[src/rtl/gate_bist_pkg.sv]
// Shared types and reference truth tables for the primitive-gate BIST checker.
// Truth-table bit index is {a,b}.
package gate_bist_pkg;

  typedef enum logic [1:0] {
    ST_IDLE  = 2'd0,
    ST_APPLY = 2'd1,
    ST_CHECK = 2'd2,
    ST_DONE  = 2'd3
  } state_t;

  localparam logic [3:0] TT_AND  = 4'b1000;
  localparam logic [3:0] TT_OR   = 4'b1110;
  localparam logic [3:0] TT_NAND = 4'b0111;
  localparam logic [3:0] TT_NOR  = 4'b0001;
  localparam logic [3:0] TT_XOR  = 4'b0110;
  localparam logic [3:0] TT_XNOR = 4'b1001;

endpackage

[src/rtl/gate_bist_pattern_gen.sv]
// Pattern index counter and settle timer driving the registered {a,b} stimulus.
// Latency: {a,b} follows the FSM's next state on the same edge; no backpressure.
module gate_bist_pattern_gen
  import gate_bist_pkg::*;
#(
  parameter int SETTLE = 2
) (
  input  logic clk,
  input  logic rst,
  input  logic run_start,
  input  logic step,
  input  logic applying,
  input  logic active_nxt,
  output logic a,
  output logic b,
  output logic settle_done,
  output logic last_pattern
);

  localparam logic [3:0] SETTLE_LAST = 4'(SETTLE - 1);

  logic [1:0] idx_q, idx_d;
  logic [3:0] cnt_q, cnt_d;
  logic [1:0] ab_q, ab_d;

  assign settle_done  = applying && (cnt_q == SETTLE_LAST);
  assign last_pattern = (idx_q == 2'd3);

  always_comb begin
    idx_d = idx_q;
    cnt_d = cnt_q;
    if (run_start) begin
      idx_d = 2'd0;
      cnt_d = 4'd0;
    end else if (step) begin
      idx_d = idx_q + 2'd1;
      cnt_d = 4'd0;
    end else if (applying && !settle_done) begin
      cnt_d = cnt_q + 4'd1;
    end
    // Stimulus is forced to 00 whenever the engine is not driving a pattern.
    ab_d = active_nxt ? idx_d : 2'b00;
  end

  always_ff @(posedge clk) begin
    if (rst) begin
      idx_q <= 2'd0;
      cnt_q <= 4'd0;
      ab_q  <= 2'b00;
    end else begin
      idx_q <= idx_d;
      cnt_q <= cnt_d;
      ab_q  <= ab_d;
    end
  end

  assign a = ab_q[1];
  assign b = ab_q[0];

endmodule

[config.mk]
export PLATFORM = ihp-sg13g2
export DESIGN_NAME = gate_bist_pattern_gen
export DESIGN_NICKNAME = d
export VERILOG_FILES = /design/src/rtl/gate_bist_pkg.sv /design/src/rtl/gate_bist_pattern_gen.sv
export SDC_FILE = /design/constraint.sdc
export NUM_CORES = 1
export LEC_CHECK = 0
export CORE_AREA = 22 22 85 88
export DETAILED_ROUTE_END_ITERATION = 7
export DIE_AREA = 0 0 107 110
export DONT_BUFFER_PORTS = 1
export SLEW_MARGIN = 20
export SYNTH_ARGS = -nofsm -noshare
export SYNTH_HDL_FRONTEND = slang
export SYNTH_SLANG_ARGS = --single-unit
[constraint.sdc]
create_clock -name clk -period 0.8 [get_ports clk]
set_input_delay 0.08 -clock clk [delete_from_list [all_inputs] [get_ports clk]]
set_output_delay 0.08 -clock clk [all_outputs]
set_load 0.02 [all_outputs]
Yosys cells after proc, flatten, opt, wreduce, memory -nomap -nowiden --
Cells that the tools add are included.
Operators by class: $add $sub $neg 2, equality and inequality tests 2, mux-type cells 2, bitwise operators 1, reductions and logical operators 5
Operators with widths (number):
- $add A4 B1 Y4 const B | 1
- $eq A4 B1 Y1 const B | 1
- $mux W2 | 2
- $reduce_or A3 Y1 | 1
- $add A2 B1 Y2 const B | 1
- $eq A2 B2 Y1 const B | 1
- $logic_and A1 B1 Y1 | 2
- $reduce_or A2 Y1 | 1
- $logic_not A1 Y1 | 1
- $not A1 Y1 | 1
Storage, ports and cells: register bits after elaboration 8, input bits 6, output and inout bits 4

Longest topological paths before layout --
Gate-level depths: netlist of run 1.
depth after elaboration 4, gate-level depth with buffers 3

Worst setup path before layout of run 1 --
No wires, ideal clock.
path kind reg-to-reg, start register cnt_q[2], end register cnt_q[3], setup time 0.121 ns, arrival time 0.483 ns, setup slack 0.196 ns, stages on the path, launching flop included 4, path buffers 0, cells stage by stage dfrbpq_1 > nand4_1 > xor2_1 > nor2_1
Between the ends: longest elaborated chain between the ends 4, elaborated cells on any way between the ends 5, those cells by class add/sub: 1; eq/ne: 1; reduce/logical: 3
RTL lines:
- start, declared | RTL line gate_bist_pattern_gen.sv:23 | logic [3:0] cnt_q, cnt_d;
- start signal, assigned | RTL line gate_bist_pattern_gen.sv:52 | cnt_q <= cnt_d;
- branches (longest 4 deep; another with $add A4 B1 Y4)
Parallel ways; which one is timed is not known. A chain may end at the register's enable or synchronous reset.

Worst setup path in the final report of run 1 --
start register cnt_q[1], end output port settle_done
Between the ends: longest elaborated chain between the ends 2
RTL lines:
- $eq A4 B1 Y1 | RTL line gate_bist_pattern_gen.sv:26 | assign settle_done = applying && (cnt_q == SETTLE_LAST);
- $logic_and A1 B1 Y1 | RTL line gate_bist_pattern_gen.sv:26
- end, declared | RTL line gate_bist_pattern_gen.sv:16 | output logic settle_done,
No other way between the ends.

==> results of run 1 <==
-- worst max-delay path: stages, from the launching register on --
cell	delay [ns]
dfrbpq_1	0.21
nor3_2	0.12
nor2b_2	0.18
-- power breakdown --
part	switching (mW)	internal (mW)
registers	0.00463	0.547
clock network	0.0859	0.0742
logic	0.0138	0.0113
total	0.104	0.632
-- cells in the mapped netlist --
cell	count	area, um2
xor2_1	3	43.5
and3_1	1	12.7
nor2b_1	1	9.07
nand4_1	1	10.9
o21ai_1	2	18.1
and2_1	2	18.1
nand2_1	1	7.26
tiehi	1	7.26
xnor2_1	1	14.5
dfrbpq_1	8	392
nand2_2	1	10.9
nor3_1	3	27.2
inv_1	2	10.9
nor4_1	1	10.9
nor2_1	5	36.3
or3_1	1	12.7
nor3_2	1	16.3
nand3_1	1	9.07
-- area by class of cell --
class / instances / area [um2]
clock buffer: 3 / 27.2
fill: 307 / 3250
inverter: 2 / 10.9
multi-input combinational: 25 / 269
sequential: 8 / 392
tie: 8 / 58.1
timing repair buffer: 2 / 32.7
-- layer usage --
metal | track usage (%) | wire length (um) | share of wire [%]
Metal5 | 0 | 0 | 0
Metal4 | 0 | 0 | 0
Metal2 | 3.84 | 577 | 51
Metal3 | 2.58 | 547 | 49
-- how the worst max path moves through the flow --
stage	start	endpoint	slack (ns)	cells past startpoint
after floorplan	cnt_q[2]$_SDFFE_PP0P_	cnt_q[3]$_SDFFE_PP0P_	0.20	3
after global placement	cnt_q[2]$_SDFFE_PP0P_	settle_done	0.15	2
after detailed placement	cnt_q[1]$_SDFFE_PP0P_	settle_done	0.14	2
after CTS	cnt_q[1]$_SDFFE_PP0P_	settle_done	0.008	2
after global routing	cnt_q[2]$_SDFFE_PP0P_	settle_done	0.01	2
final	cnt_q[1]$_SDFFE_PP0P_	settle_done	0.06	2
-- through the flow --
step	cell area [um2]	hold WS, ns	utilization [%]	power, mW
global route	789	0.000847	19.5	0.762
finish	789	0.0111	19.5	0.737
detailed placement	719	0.144	17.8	0.576
global placement	719	0.142	17.8	0.575
CTS	782	0.00826	19.4	0.743
floorplan	719	0.138	-	0.572
-- registers in the layout, summed over array words and instances (netlist names) --
signal	flops
idx_q	2
cnt_q	4
ab_q	2
-- cells in the final DEF, fill, tap and decap left out, drive strengths merged, types with 3 or more instances in the layout --
master  count
buf         3
tiehi       8
nor3        4
nor2        5
xor2        3
dfrbpq      8
-- repair_timing --
item                                   4_1_cts  5_1_grt
setup endpoints to repair                    1        1
pin swaps                                    0        0
gates resized for setup                      1        1
hold buffers                                 2        0
endpoints found under the hold margin        3        0
-- cell families after synthesis --
group | count (synthesis) | synth area share [%]
AO/OA/AOI/OAI | 2 | 2.72
XOR/XNOR | 4 | 8.70
buffers and inverters | 2 | 1.63
flip-flops | 8 | 58.7
other | 1 | 1.09
AND/OR/NAND/NOR | 19 | 27.2
==> impl_results.md, run 1 <==
- N_diodes: 0
- Post-Layout Cell Count: 48
- Initial antenna violation count: 0
- Setup WS pre-CTS: 0.141 ns
- CP Data Arrival Time: 0.66 ns
- Setup crit start kind: flip-flop
- Setup crit end kind: output pin
- Synthesized netlist cell count: 36
- Worst Path Required: 0.72 ns
- WHS Endpoint: ab_q[0]$_SDFF_PP0_
- Final hold violations: 0
- Pin count of the biggest net entering global routing: 5
- Post-CTS Setup Bufs: 0
- Overflow after GRT: 0
- Num tapcells: 0
- CTS buffer count: 3
- Max Clock Freq: 1350 MHz
- Worst R2R Setup Slack: 0.13 ns
- Root buffer cell: buf_2
- Worst r2r src: cnt_q[0]$_SDFFE_PP0P_
- Number of global-route vias before repair: 273
- Cells on Worst Hold Path: 1
- Leakage: 202 nW
- CTS H-tree depth: 1
- Routed vias/inst: 5.44
- Maximum vdd drop: 4920 uV
- Max-slew violation count: 0
- PnR worst setup slack: 0.0609 ns
- Hold Startpoint: active_nxt
- Row cnt: 17
- Via Count: 261
- Mapped Area: 668 um2
- DRT Wirelength: 1130 um
- Placed cells: 43
- Die width: 107 um
- Fin Setup TNS: 0 ns
- Core area: 0.00404 mm2
- CTS tree: done
- Chip height: 110 um
- Register area share after synthesis: 58.7%
- Clock period minus worst slack: 0.739 ns
- Global-route wire length before repair: 1770 um
- Worst relative slew slack: 92.2%
- Unrepaired setup endpoints after global routing: false
- Pre-antenna DRT Iters: 2
- Reg2Reg Depth: 3
- P per Cell Area: 933 mW/mm2
- Nets: 56
- Drt wl/cell: 23.4 um
- Die ar.: 0.0118 mm2
- Worst-case clock buffer depth: 2
- Fraction of layout cells with a size suffix above 1: 14.6%
- Final period util: 92.4%
- Number of max-fanout violations in the final report: 0
- Worst skew pair latency: 0.15 ns
- PortBufs: 0
- Starting Density: 16.5%
- Count of cell types in the netlist: 18
- Post-Synthesis Mean Instance Area: 18.5 um2
- Clk pin slew, worst setup/hold paths: 0.05 ns
- Worst-Margin Slew: 0.196 ns
- Worst clock skew: 0.0000709 ns
- IO Count: 10
- Area grow syn2layout: 18.2%
- Maxcap violations: 0
- Worst Path Max Fanout: 4
- Clock sinks: 8
- Outcome: completed
- Hold Crit Class: input port to flip-flop
- Crit Reg-Reg Endpoint: cnt_q[1]$_SDFFE_PP0P_
- Total GRT Usage: 1.57%
- Antenna-violating nets left: 0
- DRT iter0 DRCs: 25
- FF+latch count, synth: 8
- Finish-stage setup viols: 0
- YS warnings: 1
- Worst setup path class: flip-flop to output pin
- Dpl hpwl: 895 um
- Placer Congestion: 0.498
- DR DRC count: 0
(Power assumes the default switching activity.)
==> run 2: changes to the inputs <==
CELL_PAD_IN_SITES_DETAIL_PLACEMENT = 0   (was not set)
CELL_PAD_IN_SITES_GLOBAL_PLACEMENT = 1   (was not set)
PLACE_DENSITY_LB_ADDON = 0.1   (was not set)
==> run 2 against run 1 <==
Clock power decreased by 3%. Non-clock buffer count did not move. Total power decreased by 0.71%. Sequential power barely moved. Hold slack improved by 0.0069 ns. Combinational power about the same. Core utilization about the same. First-iteration DRC count shrank 20%. Routed wire length rose by 2.3%.
==> impl_results.md, run 2 (synthesis gave the netlist of run 1 again) <==
- Post-route cell area: 791 um2 (+0.23%)
- P per Cell Area: 925 mW/mm2 (-0.94%)
- Largest Register: cnt_q
- Post-Place Cell Area: 719 um2 (unchanged)
- Gate power share: 3.4% (about the same)
- DRT iter0 DRCs: 20 (-20%)
- Fin Setup TNS: 0 ns (unchanged)
- Initial antenna violation count: 0 (unchanged)
- DRT Wirelength: 1150 um (+2.3%)
- Worst setup path endpoint: settle_done
- Setup crit start kind: flip-flop
- Crit Reg-Reg Endpoint: cnt_q[1]$_SDFFE_PP0P_
- Clk pin slew, worst setup/hold paths: 0.05 ns (about the same)
- Row cnt: 17 (unchanged)
- Finish-stage setup viols: 0 (unchanged)
- Via Count: 257 (-1.5%)
- Number of global-route vias before repair: 296 (+8.4%)
- DR DRC count: 0 (unchanged)
- Switching share of total power: 13.5% (-0.69 points)
- Clock sinks: 8 (unchanged)
- Max reg flops: 4 (unchanged)
- Reg power frac: 75.4% (+0.6 points)
- Antenna-violating nets left: 0 (unchanged)
- Worst Path Max Fanout: 4 (unchanged)
- Setup crit end kind: output pin
- Placer Congestion: 0.498 (-0.12%)
- Maxcap violations: 0 (unchanged)
- Die width: 107 um (unchanged)
- Core area: 0.00404 mm2 (unchanged)
- Worst clock skew: 0.000122 ns (+0.0000510 ns)
- Worst R2R Setup Slack: 0.14 ns (about the same)
- Worst-Margin Slew: 0.170 ns (-0.0263 ns)
- Worst-path cell chain: nor3_2 -> nor2b_2
- Fraction of layout cells with a size suffix above 1: 16.7% (+2.1 points)
- Overflow after GRT: 0 (unchanged)
- Pre-antenna DRT Iters: 2 (unchanged)
- Util after Layout: 19.6% (+0.045 points)
- CP Data Arrival Time: 0.65 ns (about the same)
- Switch Pwr: 0.0986 mW (-5.5%)
- Leakage: 201 nW (-0.35%)
- N_diodes: 0 (unchanged)
- Maximum vdd drop: 2670 uV (-46%)
- Worst-case clock buffer depth: 2 (unchanged)
- Final hold violations: 0 (unchanged)
- CTS tree: done
- Root buffer cell: buf_2
- Worst r2r src: cnt_q[0]$_SDFFE_PP0P_
- Instance count on the critical path: 2 (unchanged)
- Max Clock Freq: 1360 MHz (+0.74%)
- Routed vias/inst: 5.35 (-1.5%)
- Max-slew violation count: 0 (unchanged)
- Number of max-fanout violations in the final report: 0 (unchanged)
- Chip height: 110 um (unchanged)
- Final period util: 91.7% (-0.68 points)
- Nets: 56 (unchanged)
- Pin count of the biggest net entering global routing: 5 (unchanged)
- Starting Density: 16.5% (unchanged)
- Die ar.: 0.0118 mm2 (unchanged)
- Outcome: completed
- Clock period minus worst slack: 0.734 ns (-0.00542 ns)
- Global-route wire length before repair: 1860 um (+5.3%)
- Post-CTS Setup Bufs: 0 (unchanged)
- Unrepaired setup endpoints after global routing: false
- Crit path largest cell delay: 0.21 ns (about the same)
- Num tapcells: 0 (unchanged)
- Post-Layout Cell Count: 48 (unchanged)
- Worst Path Required: 0.72 ns (about the same)
- Worst setup path class: flip-flop to output pin
- Worst skew pair latency: 0.15 ns (about the same)
- CP delay by family, top: simple AND/OR/NAND/NOR gates
- Drt wl/cell: 24.0 um (+2.3%)
- Most common cell after layout, fill and taps aside: tiehi
- Worst-path cell with the longest stage delay: dfrbpq_1
- Worst path bufs/invs: 0 (unchanged)
- Largest registers: cnt_q: 4 flops, ab_q: 2 flops, idx_q: 2 flops
- CTS H-tree depth: 1 (unchanged)
- Total GRT Usage: 1.61% (+0.036 points)
- Dpl hpwl: 954 um (+6.6%)
- Reg2Reg Depth: 3 (unchanged)
- Internal Dissipation: 0.633 mW (about the same)
- Power share of the clock group: 21.2% (-0.6 points)
- Commonest non-fill, non-tap cells in the layout: tiehi, dfrbpq_1, nor2_1, xor2_1, buf_2
- Placed cells: 43 (unchanged)
- CP startpoint: cnt_q[1]$_SDFFE_PP0P_
- Area grow syn2layout: 18.5%
- CTS buffer count: 3 (unchanged)
- Hold Crit Class: input port to flip-flop
- PortBufs: 0 (unchanged)
- IO Count: 10 (unchanged)
- Worst relative slew slack: 93.2% (+1.0 points)
[run 2: metal layers]
metal   wire length (um)  up-vias  track usage (%)
Metal5                 0        -                0
Metal4                 0        0                0
Metal3               582        0             2.71
Metal2               569      115             3.84
Metal1                 -      142                -
[run 2: what timing repair did]
item,4_1_cts,5_1_grt
hold buffers,2,0
gates cloned,0,0
endpoints found under the setup margin,1,1
endpoints found under the hold margin,3,0
resized for setup,1,2
[run 2: worst min path at each step]
stage	from	endpoint	slack (ns)	cells after the start
6_report	active_nxt	ab_q[0]$_SDFF_PP0_	0.02	1
5_1_grt	active_nxt	ab_q[0]$_SDFF_PP0_	0.01	1
4_1_cts	active_nxt	ab_q[0]$_SDFF_PP0_	0.02	1
3_5_place_dp	run_start	ab_q[1]$_SDFF_PP0_	0.15	1
3_3_place_gp	run_start	idx_q[1]$_SDFF_PP0_	0.14	1
2_1_floorplan	run_start	idx_q[1]$_SDFF_PP0_	0.14	1
[run 2: power by group through the flow]
| stage | combinational (mW) | clock (mW) | sequential, mW |
|---|---|---|---|
| after floorplan | 0.0143 | 0 | 0.558 |
| after global placement | 0.0162 | 0 | 0.559 |
| after detailed placement | 0.0167 | 0 | 0.559 |
| after CTS | 0.0249 | 0.163 | 0.551 |
| after global routing | 0.0283 | 0.177 | 0.551 |
| final | 0.0250 | 0.155 | 0.552 |
[run 2: worst register-to-register path: cells and delay by family, from the launching register on]
kind | cells | stage delay [ns]
AOI/OAI and AO/OA | 1 | 0.10
DFF | 1 | 0.23
and+or+nand+nor | 2 | 0.22
[run 2: area by class of cell]
type | instances | area, um2
tie cells | 8 | 58.1
multi-input cells | 25 | 269
clock buffers | 3 | 27.2
repair buffers | 2 | 32.7
fillers | 306 | 3250
flip-flops and latches | 8 | 394
inverters | 2 | 10.9
[run 2: through the flow]
| stage | hold slack, ns | power (mW) | worst slack (ns) |
|---|---|---|---|
| 5_1_grt | 0.0123 | 0.756 | 0.00162 |
| 4_1_cts | 0.0155 | 0.739 | 0.00373 |
| 6_report | 0.0181 | 0.732 | 0.0663 |
| 2_1_floorplan | 0.138 | 0.572 | 0.196 |
| 3_3_place_gp | 0.141 | 0.576 | 0.137 |
| 3_5_place_dp | 0.146 | 0.576 | 0.131 |
==> run 3: changes to the inputs <==
PLACE_DENSITY = 0.34   (was not set)
PLACE_DENSITY_LB_ADDON = not set   (was 0.1)
==> run 3 against run 2 <==
Cell area is 2.3% higher. Combinational power is 13% higher. Non-clock buffer count is 1 higher. Clock power is essentially flat. Routed wire length increased by 3.7%. Clock skew about the same. Cell count is 2.1% higher.
==> impl_results.md, run 3 (synthesis gave the netlist of run 1 again) <==
- Area grow syn2layout: 21.2%
- Max-slew violation count: 0 (unchanged)
- Antenna-violating nets left: 0 (unchanged)
- Starting Density: 16.5% (unchanged)
- Worst-Margin Slew: 0.182 ns (+0.0122 ns)
- Die width: 107 um (unchanged)
- Largest Register: cnt_q
- Maximum vdd drop: 1680 uV (-37%)
- Root buffer cell: buf_2
- Overflow after GRT: 0 (unchanged)
- Unrepaired setup endpoints after global routing: false
- CP Data Arrival Time: 0.66 ns (about the same)
- Pre-antenna DRT Iters: 3 (+1)
- Worst Path Required: 0.72 ns (about the same)
- Metal4 WL: 2 um (+2 um)
- DRT Wirelength: 1190 um (+3.7%)
- Post-Place Cell Area: 719 um2 (unchanged)
- PortBufs: 0 (unchanged)
- DR DRC count: 0 (unchanged)
- Post-route cell area: 809 um2 (+2.3%)
- Final period util: 92.2% (+0.49 points)
- Leakage: 202 nW (+0.43%)
- Routed vias/inst: 5.37 (+0.25%)
- Dpl hpwl: 932 um (-2.3%)
- Total Power: 0.735 mW (+0.46%)
- Max Clock Freq: 1360 MHz (-0.53%)
- Crit path largest cell delay: 0.21 ns (about the same)
- Largest registers: cnt_q: 4 flops, ab_q: 2 flops, idx_q: 2 flops
- CTS tree: done
- Fin Setup TNS: 0 ns (unchanged)
- Hold Crit Class: input port to flip-flop
- Commonest non-fill, non-tap cells in the layout: tiehi, dfrbpq_1, nor2_1
- Total GRT Usage: 1.54% (-0.072 points)
- DRT Metal2 WL: 691 um (+21%)
- Metal3 wire length: 501 um (-14%)
- Number of global-route vias before repair: 273 (-7.8%)
- CTS buffer count: 3 (unchanged)
- Worst-case clock buffer depth: 2 (unchanged)
- Most common cell after layout, fill and taps aside: tiehi
- Chip height: 110 um (unchanged)
- DRT iter0 DRCs: 8 (-60%)
- Fill count: 295 (-3.6%)
- Switching share of total power: 13.5% (about the same)
- Clock sinks: 8 (unchanged)
- Max reg flops: 4 (unchanged)
- Worst setup path class: flip-flop to output pin
- CTS H-tree depth: 1 (unchanged)
- Global-route wire length before repair: 1720 um (-7.7%)
- Worst-path cell with the longest stage delay: dfrbpq_2
- Worst Path Max Fanout: 4 (unchanged)
- N_diodes: 0 (unchanged)
- Maxcap violations: 0 (unchanged)
- Reg power frac: 75.1% (-0.3 points)
- Finish-stage setup viols: 0 (unchanged)
- Internal Dissipation: 0.636 mW (+0.47%)
- Setup crit start kind: flip-flop
- Switch Pwr: 0.0989 mW (+0.37%)
- Worst-path cell chain: nor3_2 -> nor2b_2
- Power share of the clock group: 21.0% (-0.2 points)
- Gate power share: 3.8% (+0.4 points)
- Row cnt: 17 (unchanged)
- Num tapcells: 0 (unchanged)
- IO Count: 10 (unchanged)
- Outcome: completed
- Placer Congestion: 0.453 (-9.0%)
- Final hold violations: 0 (unchanged)
- Number of max-fanout violations in the final report: 0 (unchanged)
- Hold slack final: 0.0186 ns (+0.000525 ns)
- Clock period minus worst slack: 0.738 ns (+0.00394 ns)
- Worst relative slew slack: 92.7% (-0.49 points)
- Drt wl/cell: 24.4 um (+1.6%)
- Via Count: 263 (+2.3%)
- P per Cell Area: 908 mW/mm2 (-1.8%)
- Worst clock skew: 0.0000212 ns (-0.000101 ns)
- Initial antenna violation count: 0 (unchanged)
- Setup crit end kind: output pin
- Worst skew pair latency: 0.15 ns (about the same)
- Clk pin slew, worst setup/hold paths: 0.05 ns (about the same)
- Core area: 0.00404 mm2 (unchanged)
- Die ar.: 0.0118 mm2 (unchanged)
- Fraction of layout cells with a size suffix above 1: 18.4% (+1.7 points)
- Pin count of the biggest net entering global routing: 5 (unchanged)
- Nets: 57 (+1.8%)
[run 3: changes by cell type in the layout (fill, tap and decap cells not counted), sizes merged]
cell         delta
dlygate4sd3     +1
[run 3: routing by layer]
metal	vias up	global-route usage, %	part of all wire, %
Metal5	-	0	0
Metal4	0	0	0.17
Metal3	2	2.45	42
Metal2	117	3.84	58
Metal1	144	-	-
[run 3: critical path: cells and delay by family (launching register included)]
kind | cells | cell delay (ns)
DFF | 1 | 0.21
and+or+nand+nor | 2 | 0.31
[run 3: stage by stage]
step                setup slack (ns)  std cells  utilization [%]
finish                        0.0624         49             20.0
global route                  0.0126         49             20.0
CTS                           0.0386         48             19.5
detailed placement             0.104         43             17.8
global placement               0.148         43             17.8
floorplan                      0.196         43                -
[run 3: what timing repair did]
item,CTS,global route
gates resized for setup,2,2
cloned,0,0
setup buffers,0,0
setup endpoints to repair,1,1
hold endpoints to repair,3,1
hold buffers,2,1
[run 3: final timing paths]
path	startpoint	endpoint	slack (ns)	cells past startpoint
worst max-delay path	cnt_q[1]$_SDFFE_PP0P_	settle_done	0.06	2
worst min-delay path	active_nxt	ab_q[1]$_SDFF_PP0_	0.02	2
worst max register to register	cnt_q[0]$_SDFFE_PP0P_	cnt_q[1]$_SDFFE_PP0P_	0.12	3
worst min register to register	cnt_q[3]$_SDFFE_PP0P_	cnt_q[3]$_SDFFE_PP0P_	0.36	2
[run 3: cell type report]
cell class	instances	area, um2	area share, %
Timing Repair Buffer	3	49.0	6.05
Clock buffer	3	27.2	3.36
Tie cell	8	58.1	7.17
Multi-Input combinational cell	25	269	33.2
Sequential cell	8	396	48.9
Inverter	2	10.9	1.35
[run 3: power by group through the flow]
stage	Sequential, mW	Combinational [mW]	Clock, mW
finish	0.552	0.0282	0.155
global route	0.551	0.0315	0.177
CTS	0.551	0.0247	0.160
detailed placement	0.559	0.0166	0
global placement	0.559	0.0160	0
floorplan	0.558	0.0143	0
